[src/rtl/phase_sequencer.sv]
// Phase register and car-request latches partnering the light controller's state/timer interface.
// Advances on controller timer expiry, blanks re-advance while the timer restart pulse is high.
module phase_sequencer #(
   parameter logic [1:0]  REST_STATE  = 2'b00,
   parameter logic [1:0]  SERVE_STATE = 2'b10,
   parameter int unsigned CLR_LEN     = 1,
   parameter int unsigned WAIT_W      = 8
) (
   input  logic              clk,
   input  logic              reset,
   input  logic              enable,
   input  logic              car2,
   input  logic              car4,
   input  logic [3:0]        setbit,
   input  logic [1:0]        nextstate,
   output logic [1:0]        state,
   output logic              timer_clr,
   output logic              car2_pend,
   output logic              car4_pend,
   output logic [7:0]        phase_cnt,
   output logic [WAIT_W-1:0] wait_cnt
);

   localparam logic [2:0]        ClrLoad = 3'(CLR_LEN);
   localparam logic [WAIT_W-1:0] WaitMax = '1;
   localparam logic [WAIT_W-1:0] WaitOne = {{(WAIT_W-1){1'b0}}, 1'b1};

   logic              car2_sync1_q, car2_sync2_q, car2_prev_q;
   logic              car4_sync1_q, car4_sync2_q, car4_prev_q;
   logic [1:0]        state_q, state_d;
   logic [2:0]        clr_cnt_q, clr_cnt_d;
   logic              car2_pend_q, car2_pend_d;
   logic              car4_pend_q, car4_pend_d;
   logic [7:0]        phase_cnt_q, phase_cnt_d;
   logic [WAIT_W-1:0] wait_cnt_q, wait_cnt_d;

   logic in_rest, any_pend, advance_ok, enter_serve, car2_rise, car4_rise;

   always_ff @(posedge clk or posedge reset) begin
      if (reset) begin
         car2_sync1_q <= 1'b0;
         car2_sync2_q <= 1'b0;
         car2_prev_q  <= 1'b0;
         car4_sync1_q <= 1'b0;
         car4_sync2_q <= 1'b0;
         car4_prev_q  <= 1'b0;
         state_q      <= REST_STATE;
         clr_cnt_q    <= 3'd0;
         car2_pend_q  <= 1'b0;
         car4_pend_q  <= 1'b0;
         phase_cnt_q  <= 8'd0;
         wait_cnt_q   <= '0;
      end else begin
         car2_sync1_q <= car2;
         car2_sync2_q <= car2_sync1_q;
         car2_prev_q  <= car2_sync2_q;
         car4_sync1_q <= car4;
         car4_sync2_q <= car4_sync1_q;
         car4_prev_q  <= car4_sync2_q;
         state_q      <= state_d;
         clr_cnt_q    <= clr_cnt_d;
         car2_pend_q  <= car2_pend_d;
         car4_pend_q  <= car4_pend_d;
         phase_cnt_q  <= phase_cnt_d;
         wait_cnt_q   <= wait_cnt_d;
      end
   end

   always_comb begin
      state_d     = state_q;
      clr_cnt_d   = clr_cnt_q;
      phase_cnt_d = phase_cnt_q;
      wait_cnt_d  = wait_cnt_q;

      in_rest    = (state_q == REST_STATE);
      any_pend   = car2_pend_q | car4_pend_q;
      // A nonzero restart countdown is the blanking window against stale setbit.
      advance_ok = enable & (|setbit) & (clr_cnt_q == 3'd0) & (nextstate != state_q) &
                   (~in_rest | any_pend);
      enter_serve = advance_ok & (nextstate == SERVE_STATE);

      if (advance_ok) begin
         state_d     = nextstate;
         phase_cnt_d = phase_cnt_q + 8'd1;
         clr_cnt_d   = ClrLoad;
      end else if (clr_cnt_q != 3'd0) begin
         clr_cnt_d = clr_cnt_q - 3'd1;
      end

      // A rise seen on the serve-entry edge beats the clear so the request survives.
      car2_rise   = car2_sync2_q & ~car2_prev_q;
      car4_rise   = car4_sync2_q & ~car4_prev_q;
      car2_pend_d = car2_rise | (car2_pend_q & ~enter_serve);
      car4_pend_d = car4_rise | (car4_pend_q & ~enter_serve);

      if (advance_ok && in_rest) begin
         wait_cnt_d = '0;
      end else if (in_rest && any_pend && (wait_cnt_q != WaitMax)) begin
         wait_cnt_d = wait_cnt_q + WaitOne;
      end
   end

   assign state     = state_q;
   assign timer_clr = (clr_cnt_q != 3'd0);
   assign car2_pend = car2_pend_q;
   assign car4_pend = car4_pend_q;
   assign phase_cnt = phase_cnt_q;
   assign wait_cnt  = wait_cnt_q;

endmodule
[config.mk]
export PLATFORM = asap7
export DESIGN_NAME = phase_sequencer
export DESIGN_NICKNAME = d
export VERILOG_FILES = /design/src/rtl/phase_sequencer.sv
export SDC_FILE = /design/constraint.sdc
export NUM_CORES = 1
export LEC_CHECK = 0
export BUFFER_PORTS_ARGS = -buffer_cell BUFx2_ASAP7_75t_R
export CAP_MARGIN = 40
export CORE_MARGIN = 1.2
export CORE_UTILIZATION = 56
export CORNER = WC
export CTS_CLUSTER_SIZE = 8
export DETAILED_ROUTE_END_ITERATION = 7
export PLACE_DENSITY = 0.93
export SLEW_MARGIN = 10
export SYNTH_ARGS = -nofsm -noshare
export SYNTH_HDL_FRONTEND = slang
export SYNTH_SLANG_ARGS = --single-unit
[constraint.sdc]
# times in ps, capacitances in fF
create_clock -name clk -period 897 [get_ports clk]
set_input_delay 134.55 -clock clk [delete_from_list [all_inputs] [get_ports clk]]
set_output_delay 134.55 -clock clk [all_outputs]
set_load 5 [all_outputs]
# Word-level counts from Yosys, hierarchy flattened
# Index checks and enable logic that the tools add are counted.
# word_totals
ff_bits,29
mem_count,0
ram_bits,0
out_inout_bits,21
input_bits,11
elab_cells,48
latchBits,0
rom_bits,0
# op_classes
n_reduce_logical,9
eq_ne,3
div_mod_pow,0
n_lt_le_gt_ge,0
n_mul,0
add_sub_neg,3
shift,0
mux,4
bitwise_logic,17
# ops
op,count
"8-bit by 1-bit adder with 8-bit output, second input constant",2
8-bit two-way mux,2
1-bit AND,9
"8-bit inequality test, second input constant",1
3-bit two-way mux,2
1-bit NOT,4
1-bit bitwise OR,4
2-bit nonzero test,2
4-bit OR reduction,1
1-bit logical AND,3
3-bit zero test,1
3-bit nonzero test,1
"3-bit by 1-bit subtractor with 3-bit output, second input constant",1
"2-bit equality test, second input constant",1
2-bit zero test,1
2-bit inequality test,1

# Logic depth before layout (Yosys ltp)
# Gate-level depths: netlist (run 1).
# depth
ltp_word,9
depth_mapped,5

# Worst setup path before layout (run 1)
# No wires, ideal clock.
# synth_timing
kind,input -> register
from,in nextstate[1]
to,reg wait_cnt_q[2] (netlist: wait_cnt[2])
setup_time_ps,10.6
stages,5
arrival_time_ps,382.9
required_time_ps,886.4
path_slack_ps,503.5
path_buffers,1
cell_sequence,XOR2x2 -> AO221x1 -> OR3x2 -> OA211x2 -> BUFx6f
# synth_between
elab_chain_cells,5
word_cells_on_any_way,6
cone_classes,1 x eq/ne; 1 x mux; 2 x bitwise; 2 x reduce/logical
# synth_rtl
item,line_no,text
from (decl),15,"input logic [1:0] nextstate,"
2-bit inequality test (*),78,advance_ok = enable & (|setbit) & (clr_cnt_q == 3'd0) & (nextstate != state_q) &
1-bit AND (*) (2 in series),78,
1-bit logical AND (*),96,if (advance_ok && in_rest) begin
8-bit two-way mux or 2-bit nonzero test (tied branches),-,
to (signal assigned),65,wait_cnt_q <= wait_cnt_d;
to (decl),35,"logic [WAIT_W-1:0] wait_cnt_q, wait_cnt_d;"
# Every way passes the cells marked *; elsewhere a longest branch is shown, timed or not.
# A chain may end at the register's enable or synchronous reset.

# Worst setup path after layout (run 1)
# layout_timing
from,reg clr_cnt_q[0]
to,out timer_clr
# layout_between
elab_chain_cells,1
# layout_rtl
item,line_no,text
from (decl),31,"logic [2:0] clr_cnt_q, clr_cnt_d;"
from (signal assigned),61,clr_cnt_q <= clr_cnt_d;
3-bit nonzero test,104,assign timer_clr = (clr_cnt_q != 3'd0);
to (decl),17,"output logic timer_clr,"
# No other way between the ends.

==> impl_metrics.csv, run 1 <==
group,metric,value,unit
outcome,status,"completed",
setup_path,r2r_slack,478,ps
power,fin_total_pwr,130,uW
timing,worst_pin_slew,190,ps
setup_path,arrival,331,ps
power,p_sw,55.2,uW
synth,yosysSeqAreaShare,52.4,%
flow_run,maxCapViolations,0,
power,seq_power_share,37.0,%
grt,grt_pass1_wl,617,um
floorplanning,io_pins,32,
power,p_int,75.0,uW
min_path,hp-start,"car4",
floorplanning,die_w,8.52,um
synth,synth_comb_area_leader,"simple AND/OR/NAND/NOR gates",
synth,syn_area,21.0,um2
timing,slew_viol_final,0,
final_layout,fin_nets,215,
setup_path,timing.rr.start,"state[0]",
setup_path,path_class,"register to primary output",
synth,synthArstFlopShare,100,%
final_layout,multi_input_area,8.34,um2
setup_path,r2r_end,"phase_cnt[0]",
power,switching_share,42.3,%
synth,synth_compound_area_share,12.0,%
synth,ys_types,27,
timing,fin_crit_sh,51.9,%
drt,antenna_left,0,
timing,timing.fmax,2150,MHz
synth,syn_inst,140,
synth,syn_avg_cell_area,0.150,um2
min_path,min_path_type,"input pin to register",
floorplanning,row_count,22,
timing,slew_headroom,40.5,%
setup_path,cp.required,762,ps
setup_path,cp-start-kind,"register",
placed_design,numPortBuffers,31,
grt,grt_max_degree,30,
placed_design,hpwl,288,um
timing,finalCriticalPeriod,466,ps
setup_path,path_max_fanout,5,
floorplanning,die_y,8.52,um
synth,synth_xor_area_share,7.64,%
drt,drcViolationCount,0,
timing,timing.final.ws_setup,431,ps
drt,avgRoutedWirePerCell,1.47,um
final_layout,diodes,0,
placed_design,place.gp.congestion,0.476,
power,clkPwrFrac,13.5,%
synth,synth_seq_cells,29,
drt,totalWireLength,364,um
final_layout,drive_gt1_share,32.4,%
drt,first_iter_violations,23,
synth,synth-simple-area-share,20.1,%
clock_tree,htree_levels,2,
floorplanning,core,35.9,um2
setup_path,crit_path_end_kind,"primary output",
timing,finalHoldViolations,0,
floorplanning,die-area,72.6,um2
clock_tree,cts-buffers-inserted,5,
power,power_density,4980,nW/um2
clock_tree,clk_latency,74,ps
drt,num_vias,1463,
power,p_leak,0.225,uW
synth,synth_fa_ha_area_share,0,%
grt,grt_usage,6.91,%
clock_tree,cts_buffer_depth,2,
timing,rsz0062_at_grt,"no",
drt,drt-pass1-iter-count,3,
grt,overflow,0,
power,irDropWorstVdd,1.47,mV
timing,tns,0,ps
clock_tree,cts.sinks,29,
power,comb_power_share,49.5,%
placed_design,post-place-ws,438,ps
grt,grt_pass1_vias,1454,
clock_tree,cts_setup_buffers,0,
synth,synth_ff_type,"DFFASRHQNx1",
timing,setup_viol,0,
min_path,holdPathEnd,"car4_sync1_q",
setup_path,rr_worst_depth,4,
clock_tree,clockRootBuffer,"BUFx2",
min_path,hold-path-cell-count,1,
drt,vias_per_cell,5.90,
synth,synth_warnings,1,
final_layout,fill_cells,178,
clock_tree,cts_tree,"built",
timing,finClkSkew,6.64,ps
final_layout,synthToLayoutAreaGrowth,24.7,%
clock_tree,cts_resized,0,
final_layout,ff_latch_area,11.0,um2
floorplanning,start_util,58.4,%
clock_tree,postCtsHoldBufs,0,
clock_tree,cts.reportedPaths.clkPinSlew,41,ps
cell type report:
type                       instances  share of cell area [%]
timing repair buffer              31                    8.64
clock buffer                       7                    2.34
tap                               44                    4.90
inverter                          32                    5.40
sequential                        29                    42.0
multi-input combinational         76                    31.9
tie                               29                    4.85
logic make-up after synthesis:
kind of cell / after synthesis
DFF: 29
and+or+nand+nor: 46
other: 1
AOI/OAI and AO/OA: 20
buffers and inverters: 34
xor gates and xnor gates: 10
layer usage:
| metal | GRT usage, % | share of wire [%] | vias up | routed length (um) |
|---|---|---|---|---|
| M7 | 0 | 0 | - | 0 |
| M6 | 0 | 0 | 0 | 0 |
| M5 | 3.56 | 4.7 | 0 | 17 |
| M4 | 3.35 | 12 | 20 | 45 |
| M3 | 13.9 | 49 | 91 | 180 |
| M2 | 13.3 | 33 | 797 | 121 |
| M1 | - | - | 555 | - |
layout by cell type (no fill, tap or decap):
cell type	instances
BUFx2	37
INVx1	31
DFFASRHQNx1	29
TIEHIx1	29
AND3x1	12
XNOR2x2	8
OR4x1	6
NAND2x1	5
AND2x2	5
OA21x2	5
NOR2x1	5
OR3x1	5
AND4x1	4
AOI21x1	3
XOR2x2	2
OA211x2	2
OR2x2	2
AO21x1	2
OAI21x1	2
OAI22x1	2
AO221x1	1
OR3x2	1
AND5x1	1
AO31x2	1
AOI221x1	1
OA33x2	1
INVx2	1
BUFx8	1
power groups by stage:
stage	clock network, uW	registers, uW	logic [uW]
finish	17.6	48.2	64.5
CTS	17.9	48.3	64.9
global placement	0	48.6	64.1
global route	19.1	49.1	67.6
floorplan	0	47.2	53.6
detailed placement	0	48.8	64.8
through the flow:
stage / instance area (um2) / std cells / hold WS (ps) / util, %
detailed placement: 25.6 / 241 / 68.9 / 71.1
CTS: 26.2 / 248 / 55.3 / 72.8
floorplan: 22.2 / 168 / 67.2 / -
global placement: 25.6 / 241 / 67.7 / 71.1
global route: 26.2 / 248 / 47.9 / 72.8
finish: 26.2 / 248 / 56.7 / 72.8
critical path: stages, from the launching register on:
cell and delay, ps:
DFFASRHQNx1 119, AND3x1 67, INVx1 24, BUFx2 46
cell usage after synthesis (3+ instances only):
cell type	n	area, um2
AND4x1	4	0.408
INVx1	32	1.40
AND3x1	12	1.05
NOR2x1	5	0.437
DFFASRHQNx1	29	11.0
OA21x2	5	0.510
AOI21x1	3	0.350
NAND2x1	5	0.437
AND2x2	5	0.437
XNOR2x2	8	1.28
OR3x1	5	0.437
OR4x1	6	0.612
registers in the layout (all words and copies together), names as in the netlist:
| register | flops |
|---|---|
| car4_pend | 1 |
| state | 2 |
| car2_sync1_q | 1 |
| car4_sync2_q | 1 |
| clr_cnt_q | 3 |
| car4_sync1_q | 1 |
| wait_cnt | 8 |
| car4_prev_q | 1 |
| car2_prev_q | 1 |
| car2_sync2_q | 1 |
| phase_cnt | 8 |
| car2_pend | 1 |
worst max path at each step:
| stage | startpoint | endpoint |
|---|---|---|
| 3_3_place_gp | nextstate[0] | phase_cnt[0] |
| 6_report | clr_cnt_q[0] | timer_clr |
| 3_5_place_dp | nextstate[0] | phase_cnt[0] |
| 5_1_grt | clr_cnt_q[0] | timer_clr |
| 4_1_cts | clr_cnt_q[0] | timer_clr |
| 2_1_floorplan | nextstate[1] | wait_cnt[2] |
(Power assumes the default switching activity.)
==> run 2: changes to the inputs <==
- CORE_UTILIZATION: 56 -> 55
- PLACE_DENSITY: 0.93 -> 0.91
- clock period: 897 -> 450 ps (I/O delays scaled with it)
==> run 2 against run 1 <==
  * Final area increased by 2.0%
  * Sequential share of layout area shrank 0.83 points
  * Non-clock buffer count grew 4
  * Critical path depth is 1 higher
  * Critical path type is now register to register
  * Critical endpoint is now phase_cnt[0]
  * Largest power group unchanged
==> impl_metrics.csv, run 2 (same netlist as run 1, synthesis figures left out) <==
group,metric,value,unit
power,irDropWorstVdd,3.44,mV
setup_path,path_class,"register to register",
placed_design,post_dp_cell_area,25.7,um2
final_layout,synthToLayoutAreaGrowth,27.2,%
final_layout,diodes,0,
drt,totalWireLength,400,um
floorplanning,die-area,73.6,um2
final_layout,layout_commonest_cell,"BUFx2",
clock_tree,cts_tree,"built",
final_layout,fill_cells,185,
timing,timing.fmax,2420,MHz
drt,avgRoutedWirePerCell,1.58,um
final_layout,drive_gt1_share,34.0,%
setup_path,rr_worst_depth,4,
power,p_int,160,uW
setup_path,cp-start-kind,"register",
grt,grt_usage,7.07,%
timing,finClkSkew,7.94,ps
final_layout,layout_common_cells,"BUFx2 (41), INVx1 (31), DFFASRHQNx1 (29), TIEHIx1 (29), AND3x1 (12)",
power,seq_power_share,34.5,%
timing,setup_viol,0,
power,clkPwrFrac,16.7,%
floorplanning,io_pins,32,
timing,slew_headroom,38.2,%
floorplanning,core,36.2,um2
timing,worst_pin_slew,198,ps
min_path,hp-start,"car2",
power,switching_share,41.3,%
clock_tree,cts-buffers-inserted,5,
power,p_leak,0.234,uW
setup_path,crit_path_end_kind,"register",
timing,finalHoldViolations,0,
drt,drcViolationCount,0,
timing,slew_viol_final,0,
drt,first_iter_violations,20,
final_layout,design_area,26.7,um2
grt,overflow,0,
power,power_density,10200,nW/um2
floorplanning,start_util,57.9,%
clock_tree,cts_resized,0,
setup_path,path_max_fanout,11,
drt,num_vias,1495,
grt,grt_pass1_wl,663,um
grt,grt_pass1_vias,1446,
power,p_sw,112,uW
drt,vias_per_cell,5.91,
floorplanning,die_y,8.58,um
clock_tree,htree_levels,2,
timing,rsz0062_at_grt,"no",
final_layout,fin_nets,219,
setup_path,crit_path_max_incr_delay,120,ps
final_layout,multi_input_area,8.34,um2
grt,grt_max_degree,30,
floorplanning,row_count,22,
setup_path,worstPathCellList,"XOR2x2 > AOI221x1 > AND2x2 > XNOR2x2",
final_layout,instances_no_fill,253,
placed_design,numPortBuffers,31,
setup_path,crit_path_top_delay_cell,"DFFASRHQNx1",
min_path,hold-path-cell-count,2,
min_path,min_path_type,"input pin to register",
placed_design,place.gp.congestion,0.482,
timing,tns,0,ps
drt,antenna_left,0,
flow_run,maxCapViolations,0,
setup_path,cp.required,500,ps
timing,finalCriticalPeriod,413,ps
drt,drt-pass1-iter-count,2,
placed_design,hpwl,308,um
setup_path,arrival,463,ps
final_layout,ff_latch_area,11.0,um2
setup_path,startpoint,"state[1]",
clock_tree,cts_buffer_depth,2,
timing,fin_crit_sh,91.8,%
clock_tree,cts.reportedPaths.clkPinSlew,43,ps
power,comb_power_share,48.8,%
clock_tree,clockRootBuffer,"BUFx2",
clock_tree,clk_latency,75,ps
placed_design,dp_cells,243,
setup_path,timing.rr.start,"state[1]",
floorplanning,die_w,8.58,um
clock_tree,cts.sinks,29,
outcome,status,"completed",
-- run 2: routing by layer --
metal  global-route usage [%]  up-vias  routed length (um)
M5                       3.29        0                  21
M4                       3.87       21                  39
M2                       13.3      814                 130
M6                          0        0                   0
M1                          -      564                   -
M7                          0        -                   0
M3                       14.2       96                 207
-- run 2: critical path: cells and delay by family, from the launching register on --
kind,cells,cell delay (ps)
compound gates,1,83
simple gates,1,73
flops,1,120
xor+xnor,2,113
-- run 2: worst paths after layout --
kind                           endpoint  slack, ps
max in group asynchronous  clr_cnt_q[0]        365
setup reg to reg           phase_cnt[0]         37
min in group asynchronous  car2_sync1_q         34
hold reg to reg            car2_sync2_q         67
hold / removal             car2_sync1_q         14
setup / recovery           phase_cnt[0]         37
-- run 2: stage by stage --
stage | utilization, % | setup WS (ps) | hold WS, ps | total power, uW
2_1_floorplan | - | 73.6 | 48.6 | 201
3_3_place_gp | 70.9 | 50.8 | 67.4 | 225
3_5_place_dp | 70.9 | 43.1 | 68.3 | 228
4_1_cts | 73.7 | 37.4 | 12.2 | 273
5_1_grt | 73.7 | 23.0 | 6.52 | 283
6_report | 73.7 | 37.0 | 14.0 | 272
-- run 2: repair_timing --
item | in CTS | in global routing
hold buffers | 2 | 0
setup buffers | 0 | 0
endpoints found under the hold margin | 2 | 0
-- run 2: final cells by class --
cell class,instances,share of cell area [%]
flip-flops and latches,29,41.2
multi-input cells,76,31.2
repair buffers,35,9.56
inverters,32,5.30
well taps,44,4.81
tie cells,29,4.75
clock buffers,8,3.17
-- run 2: power by group through the flow --
stage / Sequential, uW / Combinational, uW / Clock (uW)
floorplan: 94.0 / 107 / 0
finish: 94.0 / 133 / 45.4
global route: 95.6 / 139 / 47.8
CTS: 94.1 / 134 / 45.6
detailed placement: 95.4 / 133 / 0
global placement: 94.4 / 131 / 0
==> run 3: changes to the inputs <==
- CAP_MARGIN: 40 -> not set
- REMOVE_ABC_BUFFERS: not set -> 1
==> run 3 against run 2 <==
  * Maximum frequency down 0.77%
  * Final area up 0.22%
  * Count of clock-buffer cells in the layout unchanged
  * Final cell count unchanged
  * Die area unchanged
  * Global-route usage down 0.28 points
  * Setup slack worse by 3.2 ps
  * Routed wire length down 5.3%
  * Largest power group unchanged
==> impl_metrics.csv, run 3 (same netlist as run 1, synthesis figures left out) <==
group,metric,value,unit
setup_path,timing.rr.start,"state[1]",
timing,slew_viol_final,0,
flow_run,maxCapViolations,0,
timing,tns,0,ps
power,fin_total_pwr,274,uW
setup_path,path_class,"register to register",
floorplanning,io_pins,32,
min_path,min_path_type,"input pin to register",
setup_path,crit_path_max_incr_delay,120,ps
final_layout,fin_nets,219,
grt,grt_max_degree,30,
setup_path,startpoint,"state[1]",
timing,finClkSkew,7.45,ps
power,p_leak,0.235,uW
timing,worst_pin_slew,191,ps
timing,finalHoldViolations,0,
setup_path,cp.required,497,ps
grt,overflow,0,
clock_tree,cts_tree,"built",
drt,dr_wl_m4,42,um
timing,hold_slack,12.0,ps
timing,timing.fmax,2400,MHz
drt,totalWireLength,379,um
drt,vias_per_cell,5.99,
floorplanning,start_util,57.9,%
power,power_density,10200,nW/um2
timing,setup_viol,0,
drt,drcViolationCount,0,
timing,slew_headroom,40.4,%
grt,grt_pass1_wl,650,um
power,irDropWorstVdd,3.01,mV
floorplanning,core,36.2,um2
drt,m3WireLength,189,um
clock_tree,clk_latency,75,ps
drt,avgRoutedWirePerCell,1.50,um
setup_path,path_max_fanout,11,
grt,grt_pass1_vias,1448,
floorplanning,row_count,22,
placed_design,numPortBuffers,31,
drt,first_iter_violations,40,
setup_path,r2r_slack,34,ps
min_path,hp-start,"car2",
floorplanning,die-area,73.6,um2
placed_design,hpwl,291,um
drt,wl_m2,133,um
clock_tree,cts_setup_buffers,0,
final_layout,fill_cells,156,
clock_tree,cts.sinks,29,
placed_design,place.gp.congestion,0.496,
setup_path,cp-start-kind,"register",
clock_tree,cts-buffers-inserted,5,
final_layout,instances_no_fill,253,
clock_tree,clockRootBuffer,"BUFx2",
setup_path,arrival,463,ps
floorplanning,die_w,8.58,um
clock_tree,cts.reportedPaths.clkPinSlew,44,ps
final_layout,layout_commonest_cell,"BUFx2",
timing,fin_crit_sh,92.5,%
grt,grt_usage,6.78,%
setup_path,worstPathCellList,"XOR2x2 > AOI221x1 > AND2x2 > XNOR2x2",
setup_path,crit_path_end_kind,"register",
timing,rsz0062_at_grt,"no",
drt,antenna_left,0,
clock_tree,cts_buffer_depth,2,
setup_path,crit_path_top_delay_cell,"DFFASRHQNx1",
drt,num_vias,1516,
drt,drt-pass1-iter-count,2,
placed_design,dp_cells,243,
final_layout,synthToLayoutAreaGrowth,27.4,%
floorplanning,die_y,8.58,um
timing,finalCriticalPeriod,416,ps
final_layout,diodes,0,
final_layout,design_area,26.8,um2
clock_tree,htree_levels,2,
outcome,status,"completed",
final_layout,layout_common_cells,"BUFx2 (40), INVx1 (32), DFFASRHQNx1 (29), TIEHIx1 (29), AND3x1 (12)",
final_layout,drive_gt1_share,33.5,%
placed_design,post_dp_cell_area,25.7,um2
run 3: final timing paths:
path | cells past startpoint | endpoint
setup reg to reg | 4 | phase_cnt[0]
hold / removal | 2 | car2_sync1_q
hold reg to reg | 1 | car4_sync2_q
setup / recovery | 4 | phase_cnt[0]
min in group asynchronous | 3 | car2_sync1_q
max in group asynchronous | 3 | phase_cnt[2]
run 3: repair_timing:
action / CTS / global route
resized for setup: 0 / 0
hold buffers: 2 / 0
endpoints found under the hold margin: 2 / 0
run 3: where the power goes:
part | total, uW | switching (uW) | internal [uW]
Sequential | 95.4 | 18.7 | 76.6
Clock | 48.1 | 20.4 | 27.7
Combinational | 130 | 72.9 | 57.3
Total | 274 | 112 | 162
run 3: routing by layer:
metal	up-vias	track usage (%)	share of wire (%)
M1	564	-	-
M2	824	14.2	35
M3	110	12.7	50
M4	18	3.92	11
M5	0	2.67	3.4
M6	0	0	0
M7	-	0	0
run 3: cell type report:
cell class                      instances  area, um2  area share [%]
Tap cell                               44       1.28            4.80
Tie cell                               29       1.27            4.74
Inverter                               32       1.40            5.23
Multi-Input combinational cell         76       8.34            31.2
Timing Repair Buffer                   35       2.55            9.54
Sequential cell                        29       11.0            41.1
Clock buffer                            8      0.919            3.43
run 3: critical path, delay by kind of cell, from the launching register on:
kind	cells	cell delay (ps)
AO/OA/AOI/OAI	1	83
flip-flops	1	120
AND/OR/NAND/NOR	1	73
XOR/XNOR	2	111
run 3: metrics by stage:
stage               util, %  worst slack [ps]
floorplan                 -              60.9
global placement       70.9              51.7
detailed placement     70.9              45.8
CTS                    73.8              35.1
global route           73.8              21.9
finish                 73.8              33.8
